==> src/rtl/operand_capture.sv <==
// Operand capture front end for a 4-bit subtractor.
// Synchronizes switches and buttons, debounces buttons, runs a 3-phase load FSM.
module operand_capture #(
  parameter int unsigned DEBOUNCE_CYCLES = 50000
) (
  input  logic       Clk,
  input  logic       Rst,
  input  logic [7:0] Sw,
  input  logic       Btn0,
  input  logic       Btn1,
  output logic [3:0] OpX,
  output logic [3:0] OpY,
  output logic       Bin,
  output logic       OpValid,
  output logic [1:0] Phase
);

  typedef enum logic [1:0] {
    LOAD_X = 2'd0,
    LOAD_Y = 2'd1,
    READY  = 2'd2
  } state_t;

  localparam logic [15:0] CNT_MAX = 16'(DEBOUNCE_CYCLES - 1);

  // index 0 is the clear button, index 1 the enter button
  logic [1:0]  btn_raw;
  logic [7:0]  sw_s1_q, sw_s2_q;
  logic [1:0]  btn_s1_q, btn_s2_q;
  logic [15:0] cnt_q [2];
  logic [15:0] cnt_d [2];
  logic [1:0]  lvl_q, lvl_d;
  logic [1:0]  pulse_q, pulse_d;

  state_t      state_q, state_d;
  logic [3:0]  opx_q, opx_d;
  logic [3:0]  opy_q, opy_d;
  logic        bin_q, bin_d;
  logic        valid_q, valid_d;

  logic        unused_sw;

  assign btn_raw   = {Btn1, Btn0};
  assign unused_sw = ^sw_s2_q[7:5];

  // two-flop synchronizers for every asynchronous input
  always_ff @(posedge Clk or posedge Rst) begin
    if (Rst) begin
      sw_s1_q  <= '0;
      sw_s2_q  <= '0;
      btn_s1_q <= '0;
      btn_s2_q <= '0;
    end else begin
      sw_s1_q  <= Sw;
      sw_s2_q  <= sw_s1_q;
      btn_s1_q <= btn_raw;
      btn_s2_q <= btn_s1_q;
    end
  end

  // debounce: count clocks the sample disagrees with the level, flip on terminal count
  always_comb begin
    for (int i = 0; i < 2; i++) begin
      cnt_d[i]   = cnt_q[i];
      lvl_d[i]   = lvl_q[i];
      pulse_d[i] = 1'b0;
      if (btn_s2_q[i] == lvl_q[i]) begin
        cnt_d[i] = '0;
      end else if (cnt_q[i] == CNT_MAX) begin
        cnt_d[i]   = '0;
        lvl_d[i]   = ~lvl_q[i];
        pulse_d[i] = ~lvl_q[i];
      end else begin
        cnt_d[i] = cnt_q[i] + 16'd1;
      end
    end
  end

  // debouncer state and one-clock press pulses
  always_ff @(posedge Clk or posedge Rst) begin
    if (Rst) begin
      for (int i = 0; i < 2; i++) begin
        cnt_q[i] <= '0;
      end
      lvl_q   <= '0;
      pulse_q <= '0;
    end else begin
      for (int i = 0; i < 2; i++) begin
        cnt_q[i] <= cnt_d[i];
      end
      lvl_q   <= lvl_d;
      pulse_q <= pulse_d;
    end
  end

  // load sequencer; clear pulse overrides enter pulse
  always_comb begin
    state_d = state_q;
    opx_d   = opx_q;
    opy_d   = opy_q;
    bin_d   = bin_q;
    valid_d = valid_q;
    if (pulse_q[0]) begin
      state_d = LOAD_X;
      opx_d   = '0;
      opy_d   = '0;
      bin_d   = 1'b0;
      valid_d = 1'b0;
    end else if (pulse_q[1]) begin
      unique case (state_q)
        LOAD_X: begin
          opx_d   = sw_s2_q[3:0];
          valid_d = 1'b0;
          state_d = LOAD_Y;
        end
        LOAD_Y: begin
          opy_d   = sw_s2_q[3:0];
          bin_d   = sw_s2_q[4];
          valid_d = 1'b1;
          state_d = READY;
        end
        READY: begin
          valid_d = 1'b0;
          state_d = LOAD_X;
        end
        default: begin
          valid_d = 1'b0;
          state_d = LOAD_X;
        end
      endcase
    end
  end

  // sequencer and operand registers
  always_ff @(posedge Clk or posedge Rst) begin
    if (Rst) begin
      state_q <= LOAD_X;
      opx_q   <= '0;
      opy_q   <= '0;
      bin_q   <= 1'b0;
      valid_q <= 1'b0;
    end else begin
      state_q <= state_d;
      opx_q   <= opx_d;
      opy_q   <= opy_d;
      bin_q   <= bin_d;
      valid_q <= valid_d;
    end
  end

  assign OpX     = opx_q;
  assign OpY     = opy_q;
  assign Bin     = bin_q;
  assign OpValid = valid_q;
  assign Phase   = state_q;

endmodule

==> config.mk <==
export PLATFORM = ihp-sg13g2
export DESIGN_NAME = operand_capture
export DESIGN_NICKNAME = d
export VERILOG_FILES = /design/src/rtl/operand_capture.sv
export SDC_FILE = /design/constraint.sdc
export NUM_CORES = 1
export LEC_CHECK = 0
export BUFFER_PORTS_ARGS = -buffer_cell sg13g2_buf_1
export CORE_ASPECT_RATIO = 0.9
export CORE_UTILIZATION = 35
export DETAILED_ROUTE_END_ITERATION = 7
export HOLD_SLACK_MARGIN = 0.08
export SETUP_SLACK_MARGIN = 0.3
export SLEW_MARGIN = 20
export SYNTH_ARGS = -nofsm -noshare
export SYNTH_HDL_FRONTEND = slang
export SYNTH_SLANG_ARGS = --single-unit
==> constraint.sdc <==
create_clock -name Clk -period 1.38 [get_ports Clk]
set_input_delay 0.069 -clock Clk [delete_from_list [all_inputs] [get_ports Clk]]
set_output_delay 0.069 -clock Clk [all_outputs]
set_load 0.05 [all_outputs]
==> ihp-sg13g2_excerpts/config.mk <==
# From ihp-sg13g2/config.mk (excerpt)
# A value set with ?= is a default, which the design's own settings replace.
export DONT_USE_CELLS += \
sg13g2_lgcp_1 \
sg13g2_sighold \
sg13g2_slgcp_1 \
sg13g2_dfrbp_2
export CORE_MARGIN ?= 17.5
export PLACE_DENSITY ?= 0.65
export MIN_ROUTING_LAYER    ?= Metal2
export MAX_ROUTING_LAYER    ?= Metal5
==> ihp-sg13g2_excerpts/tech.lef <==
# From ihp-sg13g2/lef/sg13g2_tech.lef (excerpt)
LAYER Metal1
  TYPE ROUTING ;
  DIRECTION HORIZONTAL ;
  PITCH 0.42 ;
  WIDTH 0.16 ;
END Metal1
LAYER Metal2
  TYPE ROUTING ;
  DIRECTION VERTICAL ;
  PITCH 0.48 ;
  WIDTH 0.20 ;
END Metal2
LAYER Metal3
  TYPE ROUTING ;
  DIRECTION HORIZONTAL ;
  PITCH 0.42 ;
  WIDTH 0.20 ;
END Metal3
LAYER Metal4
  TYPE ROUTING ;
  DIRECTION VERTICAL ;
  PITCH 0.48 ;
  WIDTH 0.20 ;
END Metal4
LAYER Metal5
  TYPE ROUTING ;
  DIRECTION HORIZONTAL ;
  PITCH 0.42 ;
  WIDTH 0.20 ;
END Metal5
# From ihp-sg13g2/lef/sg13g2_stdcell.lef (excerpt)
SITE CoreSite
  CLASS CORE ;
  SIZE 0.48 BY 3.78 ;
END CoreSite
==> ihp-sg13g2_excerpts/setRC.tcl <==
# From ihp-sg13g2/setRC.tcl (excerpt)
# Resistance in kohm and capacitance in pF, per um of wire. Final timing uses extracted values instead.
set_layer_rc -layer Metal2 -resistance 2.53519E-03 -capacitance 1.69121E-04
set_layer_rc -layer Metal3 -resistance 1.54329E-03 -capacitance 1.82832E-04
set_layer_rc -layer Metal4 -resistance 6.31424E-04 -capacitance 1.66454E-04
set_layer_rc -layer Metal5 -resistance 6.84051E-04 -capacitance 8.57431E-05
set_wire_rc -signal -resistance 2.07259E-03 -capacitance 1.73072E-04
set_wire_rc -clock -resistance 2.48603E-03 -capacitance 1.44812E-04
==> ihp-sg13g2_excerpts/cells.lib <==
/* Excerpt of the cell library that the flow read, with its values unchanged. It holds, for a
   selection of cell families, the type with the most total area after synthesis of the first run.
   It also covers part of the worst setup path after layout of the first run. Delay tables are given
   for some arcs of that path, cut to the rows and columns near its slews and loads. Of an arc's
   conditions, only those that set its delay on the path are kept. Other cells, attributes and
   tables are omitted. */
/* ihp-sg13g2/lib/sg13g2_stdcell_typ_1p20V_25C.lib */
library (sg13g2_stdcell_typ_1p20V_25C) {
  delay_model : table_lookup;
  capacitive_load_unit (1,pf);
  leakage_power_unit : "1pW";
  time_unit : "1ns";
  voltage_unit : "1V";
  nom_temperature : 25;
  nom_voltage : 1.2;
  operating_conditions (sg13g2_stdcell_typ_1p20V_25C) {
    process : 1;
    temperature : 25;
    voltage : 1.2;
  }
  lu_table_template (TIMING_DELAY_7x7ds1) {
    variable_1 : input_net_transition;
    variable_2 : total_output_net_capacitance;
  }
  cell (sg13g2_a21o_1) {
    area : 12.7008;
    pin (X) {
      direction : "output";
      function : "((A1*A2)+B1)";
      timing () {
        related_pin : "A2";
        timing_sense : positive_unate;
        timing_type : combinational;
        when : "!B1";
        cell_rise (TIMING_DELAY_7x7ds1) {
          index_1 ("0.0186, 0.0966");
          index_2 ("0.001, 0.0234, 0.039, 0.0648");
          values ( \
            "0.0846909, 0.155278, 0.199183, 0.271057", \
            "0.117911, 0.188922, 0.232824, 0.304773" \
          );
        }
      }
    }
    pin (A1) {
      direction : "input";
      capacitance : 0.00271758;
    }
    pin (A2) {
      direction : "input";
      capacitance : 0.00280734;
    }
    pin (B1) {
      direction : "input";
      capacitance : 0.00263163;
    }
  }
  cell (sg13g2_a21oi_1) {
    area : 9.072;
    cell_leakage_power : 114.477;
    pin (Y) {
      direction : "output";
      function : "!((A1*A2)+B1)";
    }
    pin (A1) {
      direction : "input";
      capacitance : 0.00301392;
    }
    pin (A2) {
      direction : "input";
      capacitance : 0.00304949;
    }
    pin (B1) {
      direction : "input";
      capacitance : 0.00287829;
    }
  }
  cell (sg13g2_and4_2) {
    area : 16.3296;
    pin (X) {
      direction : "output";
      function : "(A*B*C*D)";
      timing () {
        related_pin : "B";
        timing_sense : positive_unate;
        timing_type : combinational;
        cell_rise (TIMING_DELAY_7x7ds1) {
          index_1 ("0.0186, 0.0966, 0.174");
          index_2 ("0.001, 0.0468, 0.078");
          values ( \
            "0.155848, 0.25536, 0.30266", \
            "0.186775, 0.286222, 0.333966", \
            "0.213057, 0.31363, 0.361474" \
          );
        }
      }
    }
    pin (A) {
      direction : "input";
      capacitance : 0.00237367;
    }
    pin (B) {
      direction : "input";
      capacitance : 0.00249258;
    }
    pin (C) {
      direction : "input";
      capacitance : 0.00249039;
    }
    pin (D) {
      direction : "input";
      capacitance : 0.0024971;
    }
  }
  cell (sg13g2_buf_1) {
    area : 7.2576;
    pin (X) {
      direction : "output";
      function : "A";
      timing () {
        related_pin : "A";
        timing_sense : positive_unate;
        timing_type : combinational;
        cell_rise (TIMING_DELAY_7x7ds1) {
          index_1 ("0.0186, 0.0966");
          index_2 ("0.001, 0.0234, 0.039");
          values ( \
            "0.0497009, 0.115315, 0.158891", \
            "0.0829743, 0.149228, 0.192875" \
          );
        }
      }
    }
    pin (A) {
      direction : "input";
      capacitance : 0.00226339;
    }
  }
  cell (sg13g2_dfrbpq_1) {
    area : 48.9888;
    cell_leakage_power : 510.516;
    pin (Q) {
      direction : "output";
      function : "IQ";
    }
    pin (CLK) {
      direction : "input";
      capacitance : 0.00276968;
    }
    pin (D) {
      direction : "input";
      capacitance : 0.00141962;
    }
    pin (RESET_B) {
      direction : "input";
      capacitance : 0.00508666;
    }
    ff (IQ,IQN) {
      clear : "RESET_B'";
      clocked_on : "CLK";
      next_state : "D";
    }
  }
  cell (sg13g2_dfrbpq_2) {
    area : 50.8032;
    pin (Q) {
      direction : "output";
      function : "IQ";
      timing () {
        related_pin : "CLK";
        timing_sense : non_unate;
        timing_type : rising_edge;
        cell_rise (TIMING_DELAY_7x7ds1) {
          index_1 ("0.0186, 0.0966");
          index_2 ("0.001, 0.0468, 0.078");
          values ( \
            "0.167479, 0.239245, 0.282804", \
            "0.205028, 0.276785, 0.320311" \
          );
        }
      }
    }
    pin (CLK) {
      direction : "input";
      capacitance : 0.00277906;
    }
    pin (D) {
      direction : "input";
      capacitance : 0.00142328;
    }
    pin (RESET_B) {
      direction : "input";
      capacitance : 0.00513072;
    }
    ff (IQ,IQN) {
      clear : "RESET_B'";
      clocked_on : "CLK";
      next_state : "D";
    }
  }
  cell (sg13g2_nand3_1) {
    area : 9.072;
    cell_leakage_power : 87.1848;
    pin (Y) {
      direction : "output";
      function : "!(A*B*C)";
    }
    pin (A) {
      direction : "input";
      capacitance : 0.00287977;
    }
    pin (B) {
      direction : "input";
      capacitance : 0.00300949;
    }
    pin (C) {
      direction : "input";
      capacitance : 0.00297917;
    }
  }
  cell (sg13g2_nor2_1) {
    area : 7.2576;
    cell_leakage_power : 82.9235;
    pin (Y) {
      direction : "output";
      function : "!(A+B)";
      timing () {
        related_pin : "A";
        timing_sense : negative_unate;
        timing_type : combinational;
        cell_fall (TIMING_DELAY_7x7ds1) {
          index_1 ("0.0966, 0.174");
          index_2 ("0.001, 0.0234, 0.039");
          values ( \
            "0.0514367, 0.123247, 0.160424", \
            "0.0665129, 0.158645, 0.202051" \
          );
        }
      }
    }
    pin (A) {
      direction : "input";
      capacitance : 0.00304068;
    }
    pin (B) {
      direction : "input";
      capacitance : 0.00291906;
    }
  }
  cell (sg13g2_xnor2_1) {
    area : 14.5152;
    cell_leakage_power : 194.767;
    pin (Y) {
      direction : "output";
      function : "!(A^B)";
    }
    pin (A) {
      direction : "input";
      capacitance : 0.00562179;
    }
    pin (B) {
      direction : "input";
      capacitance : 0.00508831;
    }
  }
}
# Word-level counts from Yosys, hierarchy flattened
# Cells that the tools add are included.
dict set report classes {
  n_reduce_logical 8
  muxes 23
  bitwise_logic 4
  add_sub_neg 2
  n_eq_ne 5
}
# operator n
set ops {}
lappend ops {{16-bit two-way mux} 4}
lappend ops {{16-bit by 1-bit adder with 16-bit output (second input constant)} 2}
lappend ops {{16-bit equality test (second input constant)} 2}
lappend ops {{4-bit two-way mux} 6}
lappend ops {{1-bit two-way mux} 10}
lappend ops {{2-bit AND reduction} 4}
lappend ops {{2-bit nonzero test} 3}
lappend ops {{2-bit two-way mux} 2}
lappend ops {{1-bit NOT} 4}
lappend ops {{2-bit one-hot mux with 2 select lines} 1}
lappend ops {{1-bit equality test} 2}
lappend ops {{2-bit by 1-bit equality test with 1-bit output (second input constant)} 1}
lappend ops {{2-bit logical NOT} 1}
dict set report totals {
  out_inout_bits 12
  in_bits 12
  regBits 62
}

# Logic depth before layout (Yosys ltp)
# Gate-level depths: netlist of the first run.
dict set report depth {
  depth_word 4
  mapped_depth 6
  ltp_nobuf 4
}

# Worst setup path after synthesis of the first run
# No wires, ideal clock.
dict set report synth_timing {
  path_type {flip-flop to flip-flop}
  startpoint {reg cnt_q[0] in the netlist's numbering}
  endpoint {reg cnt_q[9] in the netlist's numbering}
  period_less_slack_ns 0.995
  slack_ns 0.385
  arrival_time_ns 0.870
  t_required_ns 1.255
  stages_incl_launch_ff 7
  path_buffers 2
  path_cell_list {dfrbpq_1 -> and4_1 -> buf_4 -> nand4_1 -> buf_4 -> or3_1 -> a21oi_1}
}
# item line_no
set synth_lines {}
lappend synth_lines {{start: declaration} 30} ;# logic [15:0] cnt_q [2];
lappend synth_lines {{start signal: indexed assignment} 89} ;# cnt_q[i] <= cnt_d[i];

# The excerpt's cells in the synthesized netlist of the first run
# cell_type n total_area_um2
set synth_cell_usage {}
lappend synth_cell_usage {dfrbpq_1 61 2988.3}
lappend synth_cell_usage {xnor2_1 16 232.2}
lappend synth_cell_usage {nor2_1 29 210.5}
lappend synth_cell_usage {nand3_1 18 163.3}
lappend synth_cell_usage {a21oi_1 16 145.2}
lappend synth_cell_usage {buf_1 5 36.3}
lappend synth_cell_usage {a21o_1 1 12.7}
lappend synth_cell_usage {{types not in the excerpt (19)} 99 1037.8}
lappend synth_cell_usage {{all cells} 245 4826.3}

# Cell delays on the worst setup path of the routed design of the first run
# Extracted parasitics: loads include the wires, and delays are computed at the effective capacitance, not at the whole load.
dict set report layout_path_start {
  path_type {flip-flop to flip-flop}
  launch_clk_at_ns 0.3243
}
# cell_type arc edges input_wire_delay_ns in_slew_ns fanout load_pF arc_delay_ns t_out_ns
set layout_arcs {}
lappend layout_arcs {dfrbpq_2 CLK->Q rise->rise 0.0000 0.0295 5 0.0235 0.2078 0.5320}
lappend layout_arcs {and4_2 B->X rise->rise 0.0004 0.0594 4 0.0160 0.2044 0.7368}
lappend layout_arcs {buf_1 A->X rise->rise 0.0002 0.0651 3 0.0140 0.1076 0.8446}
lappend layout_arcs {and3_1 A->X rise->rise 0.0001 0.0655 1 0.0045 0.1208 0.9656}
lappend layout_arcs {a21o_1 A2->X rise->rise 0.0000 0.0387 6 0.0287 0.1787 1.1443}
lappend layout_arcs {nor2_1 A->Y rise->fall 0.0002 0.1254 1 0.0028 0.0634 1.2080}
dict set report layout_capture {
  arrival_time_ns 1.2080
  t_required_ns 1.5871
  slack_ns 0.3791
}

==> impl_summary.md, run 1 <==
STA
Headroom to the max-slew limit came out at about nine tenths. The transition at the pin with the smallest max-transition slack is about 240 ps. The number of hold violations in the final report is 0. The worst clock skew is 2.83 ps.

Setup repair after global routing left no endpoint under its margin. The number of max-fanout violations in the final report is 1. After layout, the worst setup slack is 379 ps. For the final routed database, the setup TNS stands at 0 ps.

The worst hold margin is between 100 and 150 ps. The ratio of final minimum period to clock period is 72.5%. For this run, the top clock speed supported by timing is approximately 1000 MHz.

The final critical-path required period is about 1000 ps. The max-slew violation total from the final report is 0. Setup violations remaining at the end of the flow were counted as 0.

Critical path
The signal on the critical path passes through and4_2 -> buf_1 -> and3_1 -> a21o_1 -> nor2_1. The category of the critical setup timing path is reg -> reg. The worst setup path is captured at a flop. The critical path's largest stage delay is 210 ps. Of all nets on the critical path, the largest fanout is 6. The slowest cell on the critical path is sg13g2_dfrbpq_2. For the worst setup path, the data arrival time is approximately 1200 ps. The worst setup path is launched from a flop. At the worst endpoint, the required time is ~1600 ps.

Logic synthesis
The number of library cell types mapped by synthesis is 26. A synthesized cell averages between 15 and 20 um2. The number of nets handed over by synthesis was about 260. Of the post-synthesis cell area, the part taken by muxes is less than 1%.

After Yosys synthesis, and, or, nand and nor cells account for 21.8% of the synthesized area. The number of storage elements in the synthesis netlist is 61. The cell area after synthesis is ~0.0048 mm2. Sorting the synthesized cells by how often they occur yields sg13g2_dfrbpq_1, sg13g2_nor2_1, sg13g2_nand2_1, sg13g2_nand3_1.

The part of the Yosys area used for sequential elements is between 60% and 70%. The combinational family with the most area after synthesis is simple AND/OR/NAND/NOR gates. By instance count, the leading cell after synthesis is sg13g2_dfrbpq_1. The synthesized netlist devotes about 4.4% of its cell area to compound gates. Synthesis produced 245 cells. Of the total synthesized cell area, the portion taken by XOR and XNOR cells is under 10%.

Sorting the synthesized cells by area gives the leading types as sg13g2_dfrbpq_1, sg13g2_xnor2_1, sg13g2_nor2_1. The most used flip-flop cell after synthesis is sg13g2_dfrbpq_1. The biggest area consumer among synthesized cells is sg13g2_dfrbpq_1. Of the post-synthesis cell area, the dominant cell type holds around 62%.

For this run, the number of Yosys warnings is 1.

Finish
Summing all flip-flop and latch instances after layout gives about 0.003 mm2. The post-route netlist has 11.3% of its cells at a drive strength greater than 1. The net count of the finished layout is roughly 320. The signed area change from the synthesized netlist to the final layout is 16.8%. The number of antenna cells inserted is 0. The multi-input gate area in the final layout is between 0.0015 and 0.002 mm2. Once layout is complete, the utilization of the core stands at approximately two fifths. After filler insertion, the fill cell instance count of the layout stands at just over 800.

Pwr
In this run the power density over the cells is slightly below 700 mW/mm2. VDD sags by at most roughly 8500 uV. In this run the static leakage power is between 500 and 600 nW.

The completed layout was analyzed and its total power is 3.85 mW.

CTS
Clock tree synthesis found a total of 61 sinks. The clock tree from TritonCTS is built. The H-tree generated during clock tree synthesis spans 4 levels. The largest buffer count on any clock path is 2.

In this run, CTS created clock tree buffers numbering 17. The later pin in the worst-skew pair is clocked with a latency of between 300 and 400 ps. The clock transition at the registers of the reported paths is ~30 ps. The cell sitting at the root of the clock tree is a sg13g2_buf_4.

Floorplan
Across the placement rows, the number of tap cells is 0. The floorplan die width is roughly 160 um. Measured along the y axis, the die boundary spans ~150 um.

The count of standard-cell rows is 29. Once the floorplan was initialized, standard cells occupied 35.7% of the core. During I/O placement, the number of pins put on the boundary was 24. The placeable core area is around 0.014 mm2. The die covers 0.0232 mm2.

Detailed routing
The final wirelength is around 6600 um. After detailed routing, the number of vias per cell comes to roughly 6. In the routed design, unresolved DRC markers number 0. The final routed wire length divided by cell count is around 21 um.

The via count of the routed design is 1860. In this run the remaining antenna-violating nets after routing total 0. The number of violations reported at the end of detailed-routing iteration 0 is 113. Before antenna repair, the detailed router went through 4 iterations.

GRT
The largest net degree at the start of global routing is 17. The total overflow left after global routing is 0. The number of global-route vias before repair was slightly below 2000. The number of antenna violations at the first check in global routing came to 0.

The wire length of the first global-routing pass is 11500 um. For this run, the total global-route usage over all layers was measured as ~4.3%.

Place
The number of port buffers is 20. The half-perimeter wire length after placement is around 4800 um. The final weighted congestion in routability-driven placement is approximately 0.47. Before CTS, the worst setup slack after placement is 272 ps.

Job
Across the run, the number of max-cap violations was 0.

Run status
The run finished, with violations left. The final reports fail on fanout limit.

Worst hold path
The min-delay analysis places its worst path in the category in -> async.
==> cell type report <==
cell class | instances | area share (%)
Clock inverter | 3 | 0.290
Sequential cell | 61 | 53.2
Inverter | 8 | 0.804
Multi-Input combinational cell | 167 | 30.2
Clock buffer | 17 | 6.95
Timing Repair Buffer | 54 | 8.56
==> routing by layer <==
layer	wire length, um	global-route usage, %	up-vias
Metal4	46	0	0
Metal2	3440	10.6	831
Metal5	0	0	-
Metal3	3100	6.99	14
Metal1	-	-	1015
==> power by group <==
| group | total [mW] | switching (mW) | internal, mW |
|---|---|---|---|
| registers | 2.43 | 0.0162 | 2.42 |
| logic | 0.0699 | 0.0399 | 0.0300 |
| clock network | 1.34 | 0.467 | 0.877 |
| total | 3.85 | 0.523 | 3.32 |
==> what timing repair did <==
item                                    in CTS  in global routing
setup buffers                                2                  5
endpoints found under the hold margin        7                  0
hold buffers                                 7                  0
pin swaps                                    1                  5
resized for setup                            2                  8
gates cloned                                 0                  0
endpoints found under the setup margin      12                 19
==> worst max-delay path: cells and delay by family, from the launching register on <==
family	cells	cell delay, ps
buf+inv	1	110
simple gates	3	380
compound gates	1	180
flops	1	210
==> through the flow <==
stage | instance area (um2) | instances
finish | 5640 | 310
global route | 5640 | 310
global placement | 5020 | 276
floorplan | 4830 | 245
detailed placement | 5020 | 276
CTS | 5560 | 305
==> logic make-up after synthesis <==
group	after synthesis
compound gates	23
flops	61
xor+xnor	27
simple gates	115
mux	2
buf+inv	17
==> cells in the final DEF, fill, tap and decap left out, types with 2 or more instances in the layout <==
cell / Yosys / layout
sg13g2_nor2b_2: 2 / 2
sg13g2_buf_4: 3 / 4
sg13g2_buf_2: 0 / 3
sg13g2_or3_1: 5 / 5
sg13g2_and3_1: 2 / 2
sg13g2_dlygate4sd3_1: 0 / 7
sg13g2_and2_1: 3 / 3
sg13g2_nor3_1: 3 / 3
sg13g2_nand2_1: 19 / 19
sg13g2_o21ai_1: 6 / 6
sg13g2_dfrbpq_1: 61 / 55
sg13g2_buf_1: 5 / 41
sg13g2_xnor2_1: 16 / 16
sg13g2_dfrbpq_2: 0 / 6
sg13g2_nor4_2: 1 / 2
sg13g2_nor4_1: 11 / 10
sg13g2_nand2b_1: 6 / 6
sg13g2_nand3_1: 18 / 18
sg13g2_mux2_1: 2 / 2
sg13g2_inv_1: 8 / 10
sg13g2_a21oi_1: 16 / 16
sg13g2_xor2_1: 11 / 11
sg13g2_nand4_1: 10 / 10
sg13g2_nor2_1: 29 / 29
sg13g2_buf_8: 1 / 16
sg13g2_nor2b_1: 3 / 3
==> flip-flops by register name, indices dropped and copies added (netlist names) <==
signal and cells:
OpX 4, Phase 2, lvl_q 2, pulse_q 2
btn_s1_q 2, sw_s1_q 5, Bin 1, btn_s2_q 2
sw_s2_q 5, OpY 4, cnt_q 32
==> worst paths after layout <==
path	endpoint	cells past startpoint	slack (ps)	start
hold / removal	cnt_q[26]$_DFF_PP0_	3	130	Rst
setup reg to reg	cnt_q[6]$_DFF_PP0_	5	380	cnt_q[1]$_DFF_PP0_
hold reg to reg	sw_s2_q[2]$_DFF_PP0_	0	190	sw_s1_q[2]$_DFF_PP0_
setup / recovery	cnt_q[6]$_DFF_PP0_	5	380	cnt_q[1]$_DFF_PP0_
min in group Clk	sw_s2_q[2]$_DFF_PP0_	0	190	sw_s1_q[2]$_DFF_PP0_
max in group asynchronous	cnt_q[27]$_DFF_PP0_	4	960	Rst
Power figures use the tool's default switching activity.
==> inputs of run 2 (changes only) <==
Settings changed: ABC_AREA set to 1.
Clock period 1.38 ns to 0.9 ns, I/O delays scaled along.
==> run 2 against run 1 <==
Compared with the run above:
- the flow finishes with violations (fanout limit, setup timing)
- wire length grew 32%
- final cell count grew 36%
- die area shrank 5.5%
- non-clock buffer count grew 93
- setup slack lost 740 ps
- core utilization grew 14 points
- register-to-register slack lost 740 ps
- via count grew 20%
- flip-flop and latch count is the same
- global-route usage grew 0.99 points
- first-iteration DRC count grew 33%
- combinational power grew 150%
- critical endpoint is now cnt_q[31]$_DFF_PP0_
- largest power group unchanged
==> impl_summary.md, run 2 <==
STA
The final critical-path required period is 1260 ps (+260 ps). The worst-case headroom to the max-slew limit came to 90.9% (+0.38 points). The final sum of negative setup slack is -5230 ps (-5230 ps).

The final-report setup violation count is 28 (+28). The final worst-path setup slack was -361 ps (-740 ps). The highest attainable clock frequency came to 793 MHz (-21%). Setup repair after global routing could not meet its margin everywhere. The ratio of final minimum period to clock period is 140% (+68 points).

The number of max-fanout violations in the final report is 1 (unchanged). The worst clock skew is 5.34 ps (+2.51 ps). The worst hold margin is 116 ps (-11.4 ps). The max-slew violation total from the final report was 0 (unchanged). The number of hold violations in the final report was 0 (unchanged). The transition at the pin with the smallest max-transition slack is 228 ps (-9.48 ps).

Logic synthesis
In the synthesized netlist the dominant register cell turns out to be sg13g2_dfrbpq_1. The number of nets in the synthesized netlist is 255 (-0.78%). The post-synthesis xor/xnor area fraction is 0.648% (-7.5 points). After synthesis, the largest family of logic cells by area is simple AND/OR/NAND/NOR gates. The most common cell in the synthesized netlist is sg13g2_dfrbpq_1. Sorting the synthesized cells by area gives the leading types as sg13g2_dfrbpq_1, sg13g2_nor2_1, sg13g2_nor3_1.

sg13g2_dfrbpq_1 takes more of the synthesized area than any other cell. The proportion of synthesized area in mux cells is 0% (-0.75 points). The commonest cells after synthesis are sg13g2_dfrbpq_1, sg13g2_nor2_1, sg13g2_inv_1, sg13g2_nor3_1, sg13g2_nand2_1.

The number of storage elements in the synthesis netlist is 61 (unchanged). The synthesis warning total is 1 (unchanged). The simple logic cell fraction of the synthesized area came to 25.0% (+3.2 points). The part of the Yosys area used for sequential elements is 66.7% (+4.7 points). The number of library cell types mapped by synthesis is 20 (-23%). The complex-gate fraction of the synthesized area is 3.04% (-1.4 points). The number of standard cells after synthesis was 243 (-0.82%).

The area share of the largest cell type after synthesis is 66.7% (+4.7 points). The average size of a mapped cell is 18.5 um2 (-6.3%). The cell area after synthesis was 0.00448 mm2 (-7.1%).

GRT
The largest net degree at the start of global routing is 17 (unchanged). The total routing usage reported by global routing is 5.28% (+0.99 points). The leftover overflow at the end of global routing is 0 (unchanged). The number of antenna violations at the first check in global routing is 0 (unchanged). The number of global-route vias before repair is 2223 (+13%). The wire length of the first global-routing pass was 13000 um (+14%).

Critical path
The flop-to-flop setup slack is -360 ps (-740 ps). The depth of the worst register-to-register path was 9 (+4). The category of the critical setup timing path is reg -> reg. The startpoint of the lowest-slack register-to-register path is cnt_q[17]$_DFF_PP0_. The critical-path maximum fanout is 4 (-2). The capture instance of the worst register-to-register path is cnt_q[31]$_DFF_PP0_. The required time reported for the critical path endpoint is 1110 ps (-480 ps). The data arrival at the endpoint of the critical path came to 1470 ps (+260 ps). The worst setup path is captured at a flop. The kind of launch point of the worst setup path is a flop.

Finish
The number of nets in the layout is 420 (+31%). Leaving out fill and tap cells, the most frequent cell in the layout is sg13g2_buf_1. The top cell types in the final layout, fill and taps aside, are sg13g2_buf_1, sg13g2_dfrbpq_1, sg13g2_buf_8. The number of antenna cells inserted is 0 (unchanged). Ranked by flip-flop count, first place goes to cnt_q. The fraction of layout cells with a size suffix above 1 is 41.3% (+30 points). The final instance count without filler cells is 421 (+36%). The utilization of the core after routing is 55.4% (+14 points). In the final layout, the registers with the most flip-flops are cnt_q: 32 flops, sw_s1_q: 5 flops, sw_s2_q: 5 flops. The cell area after layout was 0.00698 mm2 (+24%). The signed area change from the synthesized netlist to the final layout is 55.7%.

The flip-flop count of the largest register after layout was 32 (unchanged).

Run status
The final reports fail on fanout limit, setup timing. The flow ran to the end, but the final reports show violations.

Detailed routing
The remaining antenna violation count after routing came to 0 (unchanged). The final wirelength was 8670 um (+32%). The iteration count of the initial detailed-routing pass came to 4 (unchanged). The final routed wire length divided by cell count was 20.6 um (-3.0%). The via density per instance was 5.32 (-11%). The count of unresolved DRC violations after routing is 0 (unchanged). The number of violations reported at the end of detailed-routing iteration 0 is 150 (+33%). The via count of the routed design is 2241 (+20%).

Place
The number of port buffers is 20 (unchanged). The final weighted congestion in routability-driven placement was 0.458 (-2.9%). The placed instance count was 332 (+20%). The placed cell area is 0.00526 mm2 (+4.9%). The half-perimeter wire length after placement is 4910 um (+2.8%).

The pre-CTS worst setup slack is -292 ps (-564 ps).

Floorplan
The effective utilization at floorplan is 35.6% (-0.11 points). The total I/O pin count is 24 (unchanged). The floorplan die width came to 154 um (-2.8%). The placeable core area was 0.0126 mm2 (-6.8%). The die boundary height is 142 um (-2.8%).

The inserted tap cell count is 0 (unchanged). The count of standard-cell rows is 28 (-3.4%). The area of the die came to 0.0220 mm2 (-5.5%).

CTS
The largest buffer count on any clock path is 2 (unchanged). The sink count of the clock tree is 61 (unchanged). The level count of the clock H-tree was 4 (unchanged). TritonCTS built the clock tree. The clock latency of the later-clocked register in the worst-skew pair is 330 ps (about the same).

The clock transition at the registers of the reported paths is 30 ps (about the same). Clock tree synthesis selected as its root buffer the cell sg13g2_buf_4. The total CTS buffers is 17 (unchanged).

Pwr
The cell area power density is 884 mW/mm2 (+30%). The maximum ir drop on the vdd rail is 10400 uV (+22%). The cell leakage power came to 415 nW (-20%). The total power of the final layout was 6.17 mW (+60%).

Worst hold path
The worst hold path belongs to the class in -> async.

Job
The number of maximum-capacitance constraint violations is 0 (unchanged).
-- run 2: cells by family (layout without fill, tap and decap cells) --
group	after synthesis	count (layout)
AND/OR/NAND/NOR	127	127
AO/OA/AOI/OAI	15	15
buffers and inverters	38	216
XOR/XNOR	2	2
flip-flops	61	61
-- run 2: layer usage --
metal	share of wire, %	up-vias	track usage [%]	wire length, um
Metal1	-	1182	-	-
Metal2	60	1009	14.1	5240
Metal3	37	50	7.78	3190
Metal4	2.7	0	0.0427	231
Metal5	0	-	0	0
-- run 2: worst max-delay path by stage --
stage | depth (start not counted) | slack, ps | startpoint | end
floorplan | 9 | -370 | cnt_q[0]$_DFF_PP0_ | cnt_q[15]$_DFF_PP0_
global placement | 9 | -260 | cnt_q[17]$_DFF_PP0_ | cnt_q[31]$_DFF_PP0_
detailed placement | 9 | -290 | cnt_q[0]$_DFF_PP0_ | cnt_q[15]$_DFF_PP0_
CTS | 9 | -290 | cnt_q[0]$_DFF_PP0_ | cnt_q[15]$_DFF_PP0_
global route | 9 | -450 | cnt_q[0]$_DFF_PP0_ | cnt_q[15]$_DFF_PP0_
finish | 9 | -360 | cnt_q[17]$_DFF_PP0_ | cnt_q[31]$_DFF_PP0_
-- run 2: cell type report --
type / count / area (um2)
repair buffers: 147 / 1600
clock inverters: 3 / 16.3
inverters: 37 / 245
fillers: 639 / 5620
flip-flops and latches: 61 / 3020
multi-input cells: 144 / 1610
clock buffers: 29 / 479
-- run 2: repair_timing --
action / CTS / global route
hold buffers: 8 / 0
hold endpoints to repair: 8 / 0
pin swaps: 18 / 20
gates resized for setup: 85 / 57
endpoints found under the setup margin: 59 / 59
gates cloned: 0 / 0
setup buffers: 34 / 15
-- run 2: critical path, cell delays in order (launching register included) --
cell	delay (ps)
sg13g2_dfrbpq_2	190
sg13g2_nand2_2	60
sg13g2_nor3_2	90
sg13g2_nand4_1	150
sg13g2_nor3_2	130
sg13g2_nand3_1	140
sg13g2_nor3_2	160
sg13g2_nand2_2	90
sg13g2_nand2b_2	40
sg13g2_nor2b_2	90
-- run 2: power breakdown --
group | internal, mW | switching (mW)
clock | 1.49 | 0.787
combinational | 0.0782 | 0.0961
sequential | 3.70 | 0.0117
==> inputs of run 3 (changes only) <==
Settings changed: CELL_PAD_IN_SITES_DETAIL_PLACEMENT set to 1, CELL_PAD_IN_SITES_GLOBAL_PLACEMENT set to 1, PLACE_DENSITY_LB_ADDON set to 0.1.
==> run 3 against run 2 <==
Compared with the run above:
- the flow still finishes with violations (fanout limit, setup timing)
- core utilization is 0.12 points higher
- combinational power rose by 10%
- clock power about the same
==> impl_summary.md, run 3 (synthesis results as in run 2) <==
GRT
The number of antenna violations at the first check in global routing is 0 (unchanged). The leftover overflow at the end of global routing is 0 (unchanged). The total routing usage reported by global routing is 5.48% (+0.20 points). The wire length of the first global-routing pass is 13500 um (+3.4%). The largest net degree at the start of global routing is 17 (unchanged). The number of global-route vias before repair was 2310 (+3.9%).

Detailed routing
The count of unresolved DRC violations after routing is 0 (unchanged). The via density per instance was 4.99 (-6.3%). The final wirelength is 8970 um (+3.6%). The via count of the routed design was 2180 (-2.7%).

The final routed wire length divided by cell count was 20.5 um (-0.24%). The iteration count of the initial detailed-routing pass is 4 (unchanged). The number of violations reported at the end of detailed-routing iteration 0 is 93 (-38%). The remaining antenna violation count after routing came to 0 (unchanged).

STA
The final worst-path setup slack is -387 ps (-25.7 ps). The number of hold violations in the final report is 0 (unchanged). The highest attainable clock frequency is 777 MHz (-2.0%). The transition at the pin with the smallest max-transition slack is 243 ps (+15.2 ps). The final-report setup violation count is 27 (-3.6%). The worst-case headroom to the max-slew limit came to 90.3% (-0.61 points).

The worst clock skew is 8.29 ps (+2.95 ps). The final critical-path required period is 1290 ps (+25.7 ps). The ratio of final minimum period to clock period is 143% (+2.9 points). The final sum of negative setup slack came to -5640 ps (-405 ps).

The number of max-fanout violations in the final report is 1 (unchanged). Setup repair after global routing could not meet its margin everywhere. The max-slew violation total from the final report is 0 (unchanged).

Floorplan
The count of standard-cell rows is 28 (unchanged). The total I/O pin count is 24 (unchanged). The die boundary height was 142 um (unchanged). The floorplan die width was 154 um (unchanged). The placeable core area is 0.0126 mm2 (unchanged). The effective utilization at floorplan is 35.6% (unchanged). The area of the die came to 0.0220 mm2 (unchanged). The inserted tap cell count was 0 (unchanged).

Critical path
The critical path is of the reg -> reg type. The startpoint of the lowest-slack register-to-register path is cnt_q[18]$_DFF_PP0_. The capture instance of the worst register-to-register path is cnt_q[31]$_DFF_PP0_. Traced cell by cell, the critical path runs through inv_1 -> nor3_2 -> nand4_1 -> buf_2 -> nor3_2 -> nand3_1 -> nor3_2 -> nand2_2 -> nand2b_2 -> nor2b_2. The endpoint of the worst setup timing path is cnt_q[31]$_DFF_PP0_.

The depth of the worst register-to-register path came to 10 (+1). In this run the worst setup path begins at cnt_q[18]$_DFF_PP0_. The kind of launch point of the worst setup path is a flop. The largest individual stage delay along the critical path comes from the cell sg13g2_dfrbpq_1. The flop-to-flop setup slack was -390 ps (-30 ps).

The required time reported for the critical path endpoint is 1110 ps (about the same). The data arrival at the endpoint of the critical path is 1500 ps (+30 ps). The critical path's largest stage delay is 190 ps (about the same). The combined buffer and inverter count along the critical path is 2 (+2).

The worst setup path is captured at a flop. The cell depth of the worst setup path came to 10 (+1). Among the stages of the critical path, the cell type that occurs most often is sg13g2_nor3_2.

Grouping stages by cell kind, the critical path spends the most delay in simple AND/OR/NAND/NOR gates. The critical-path maximum fanout is 4 (unchanged).

Finish
The fraction of layout cells with a size suffix above 1 is 37.1% (-4.3 points). The flip-flop count of the largest register after layout is 32 (unchanged). The top cell types in the final layout, fill and taps aside, are sg13g2_buf_1, sg13g2_dfrbpq_1, sg13g2_buf_8. Leaving out fill and tap cells, the most frequent cell in the layout is sg13g2_buf_1.

In the final layout, the registers with the most flip-flops are cnt_q: 32 flops, sw_s1_q: 5 flops, sw_s2_q: 5 flops. More flip-flops sit in one register than any other, and that register is cnt_q. The final instance count without filler cells is 437 (+3.8%). The number of antenna cells inserted is 0 (unchanged). The number of nets in the layout is 437 (+4.0%). The area growth from synthesis to layout is 56.1%. The cell area after layout is 0.00700 mm2 (+0.21%). The number of filler instances in the final layout is 811 (+27%).

CTS
The largest buffer count on any clock path came to 2 (unchanged). TritonCTS built the clock tree. The level count of the clock H-tree is 4 (unchanged). The sink count of the clock tree is 61 (unchanged). The clock latency of the later-clocked register in the worst-skew pair was 330 ps (about the same). The total CTS buffers is 17 (unchanged).

The clock transition at the registers of the reported paths is 30 ps (about the same). The clock root buffer master is sg13g2_buf_4.

Pwr
The maximum ir drop on the vdd rail is 9140 uV (-12%). The cell area power density is 889 mW/mm2 (+0.57%). The cell leakage power was 364 nW (-12%).

Place
The pre-CTS worst setup slack is -339 ps (-47.4 ps). The final weighted congestion in routability-driven placement is 0.445 (-2.8%). The placed instance count is 338 (+1.8%).

The placed cell area is 0.00530 mm2 (+0.66%). The half-perimeter wire length after placement was 5410 um (+10%). The number of port buffers is 20 (unchanged).

Worst hold path
The path class of the tightest hold or removal check is in -> async.

Run status
The final reports fail on fanout limit, setup timing. The run finished, with violations left.

Job
The number of maximum-capacitance constraint violations is 0 (unchanged).
run 3: final cells by class:
| cell class | instances | area [um2] | area share, % |
|---|---|---|---|
| multi-input cells | 144 | 1550 | 22.1 |
| repair buffers | 164 | 1690 | 24.1 |
| inverters | 37 | 241 | 3.45 |
| flip-flops and latches | 61 | 3030 | 43.3 |
| clock buffers | 28 | 472 | 6.74 |
| clock inverters | 3 | 16.3 | 0.233 |
run 3: power by group:
part | switching (mW) | internal, mW
sequential | 0.0111 | 3.70
clock | 0.829 | 1.48
combinational | 0.101 | 0.0903
total | 0.942 | 5.28
run 3: how the worst min path moves through the flow:
stage	slack (ps)	endpoint	cells past startpoint	start
floorplan	80	btn_s1_q[0]$_DFF_PP0_	0	Btn0
detailed placement	130	sw_s1_q[1]$_DFF_PP0_	1	Sw[1]
global placement	130	sw_s1_q[1]$_DFF_PP0_	1	Sw[1]
global route	110	btn_s2_q[0]$_DFF_PP0_	3	Rst
finish	120	btn_s2_q[0]$_DFF_PP0_	3	Rst
CTS	110	btn_s2_q[0]$_DFF_PP0_	3	Rst
run 3: what timing repair did:
| item | 4_1_cts | 5_1_grt |
|---|---|---|
| endpoints found under the setup margin | 59 | 80 |
| endpoints found under the hold margin | 20 | 0 |
| pin swaps | 16 | 18 |
| cloned | 0 | 0 |
| resized for setup | 84 | 42 |
| hold buffers | 8 | 0 |
| setup buffers | 24 | 36 |
run 3: routing by layer:
metal   track usage [%]  up-vias  wire length, um
Metal5                0        -                0
Metal4                0        0               60
Metal3             8.50       17             3370
Metal2             14.1      955             5540
Metal1                -     1208                -
run 3: stage by stage:
step | utilization [%] | power (mW) | hold WS [ps]
after floorplan | - | 3.80 | 77.2
after global placement | 42.0 | 3.87 | 129
after detailed placement | 42.0 | 3.87 | 129
after CTS | 52.0 | 6.24 | 109
after global routing | 55.5 | 6.43 | 107
final | 55.5 | 6.22 | 121
run 3: worst register-to-register path: cells and delay by family, from the launching register on:
family / cells / stage delay [ps]
flip-flops: 1 / 190
AND/OR/NAND/NOR: 8 / 840
buffers and inverters: 2 / 170
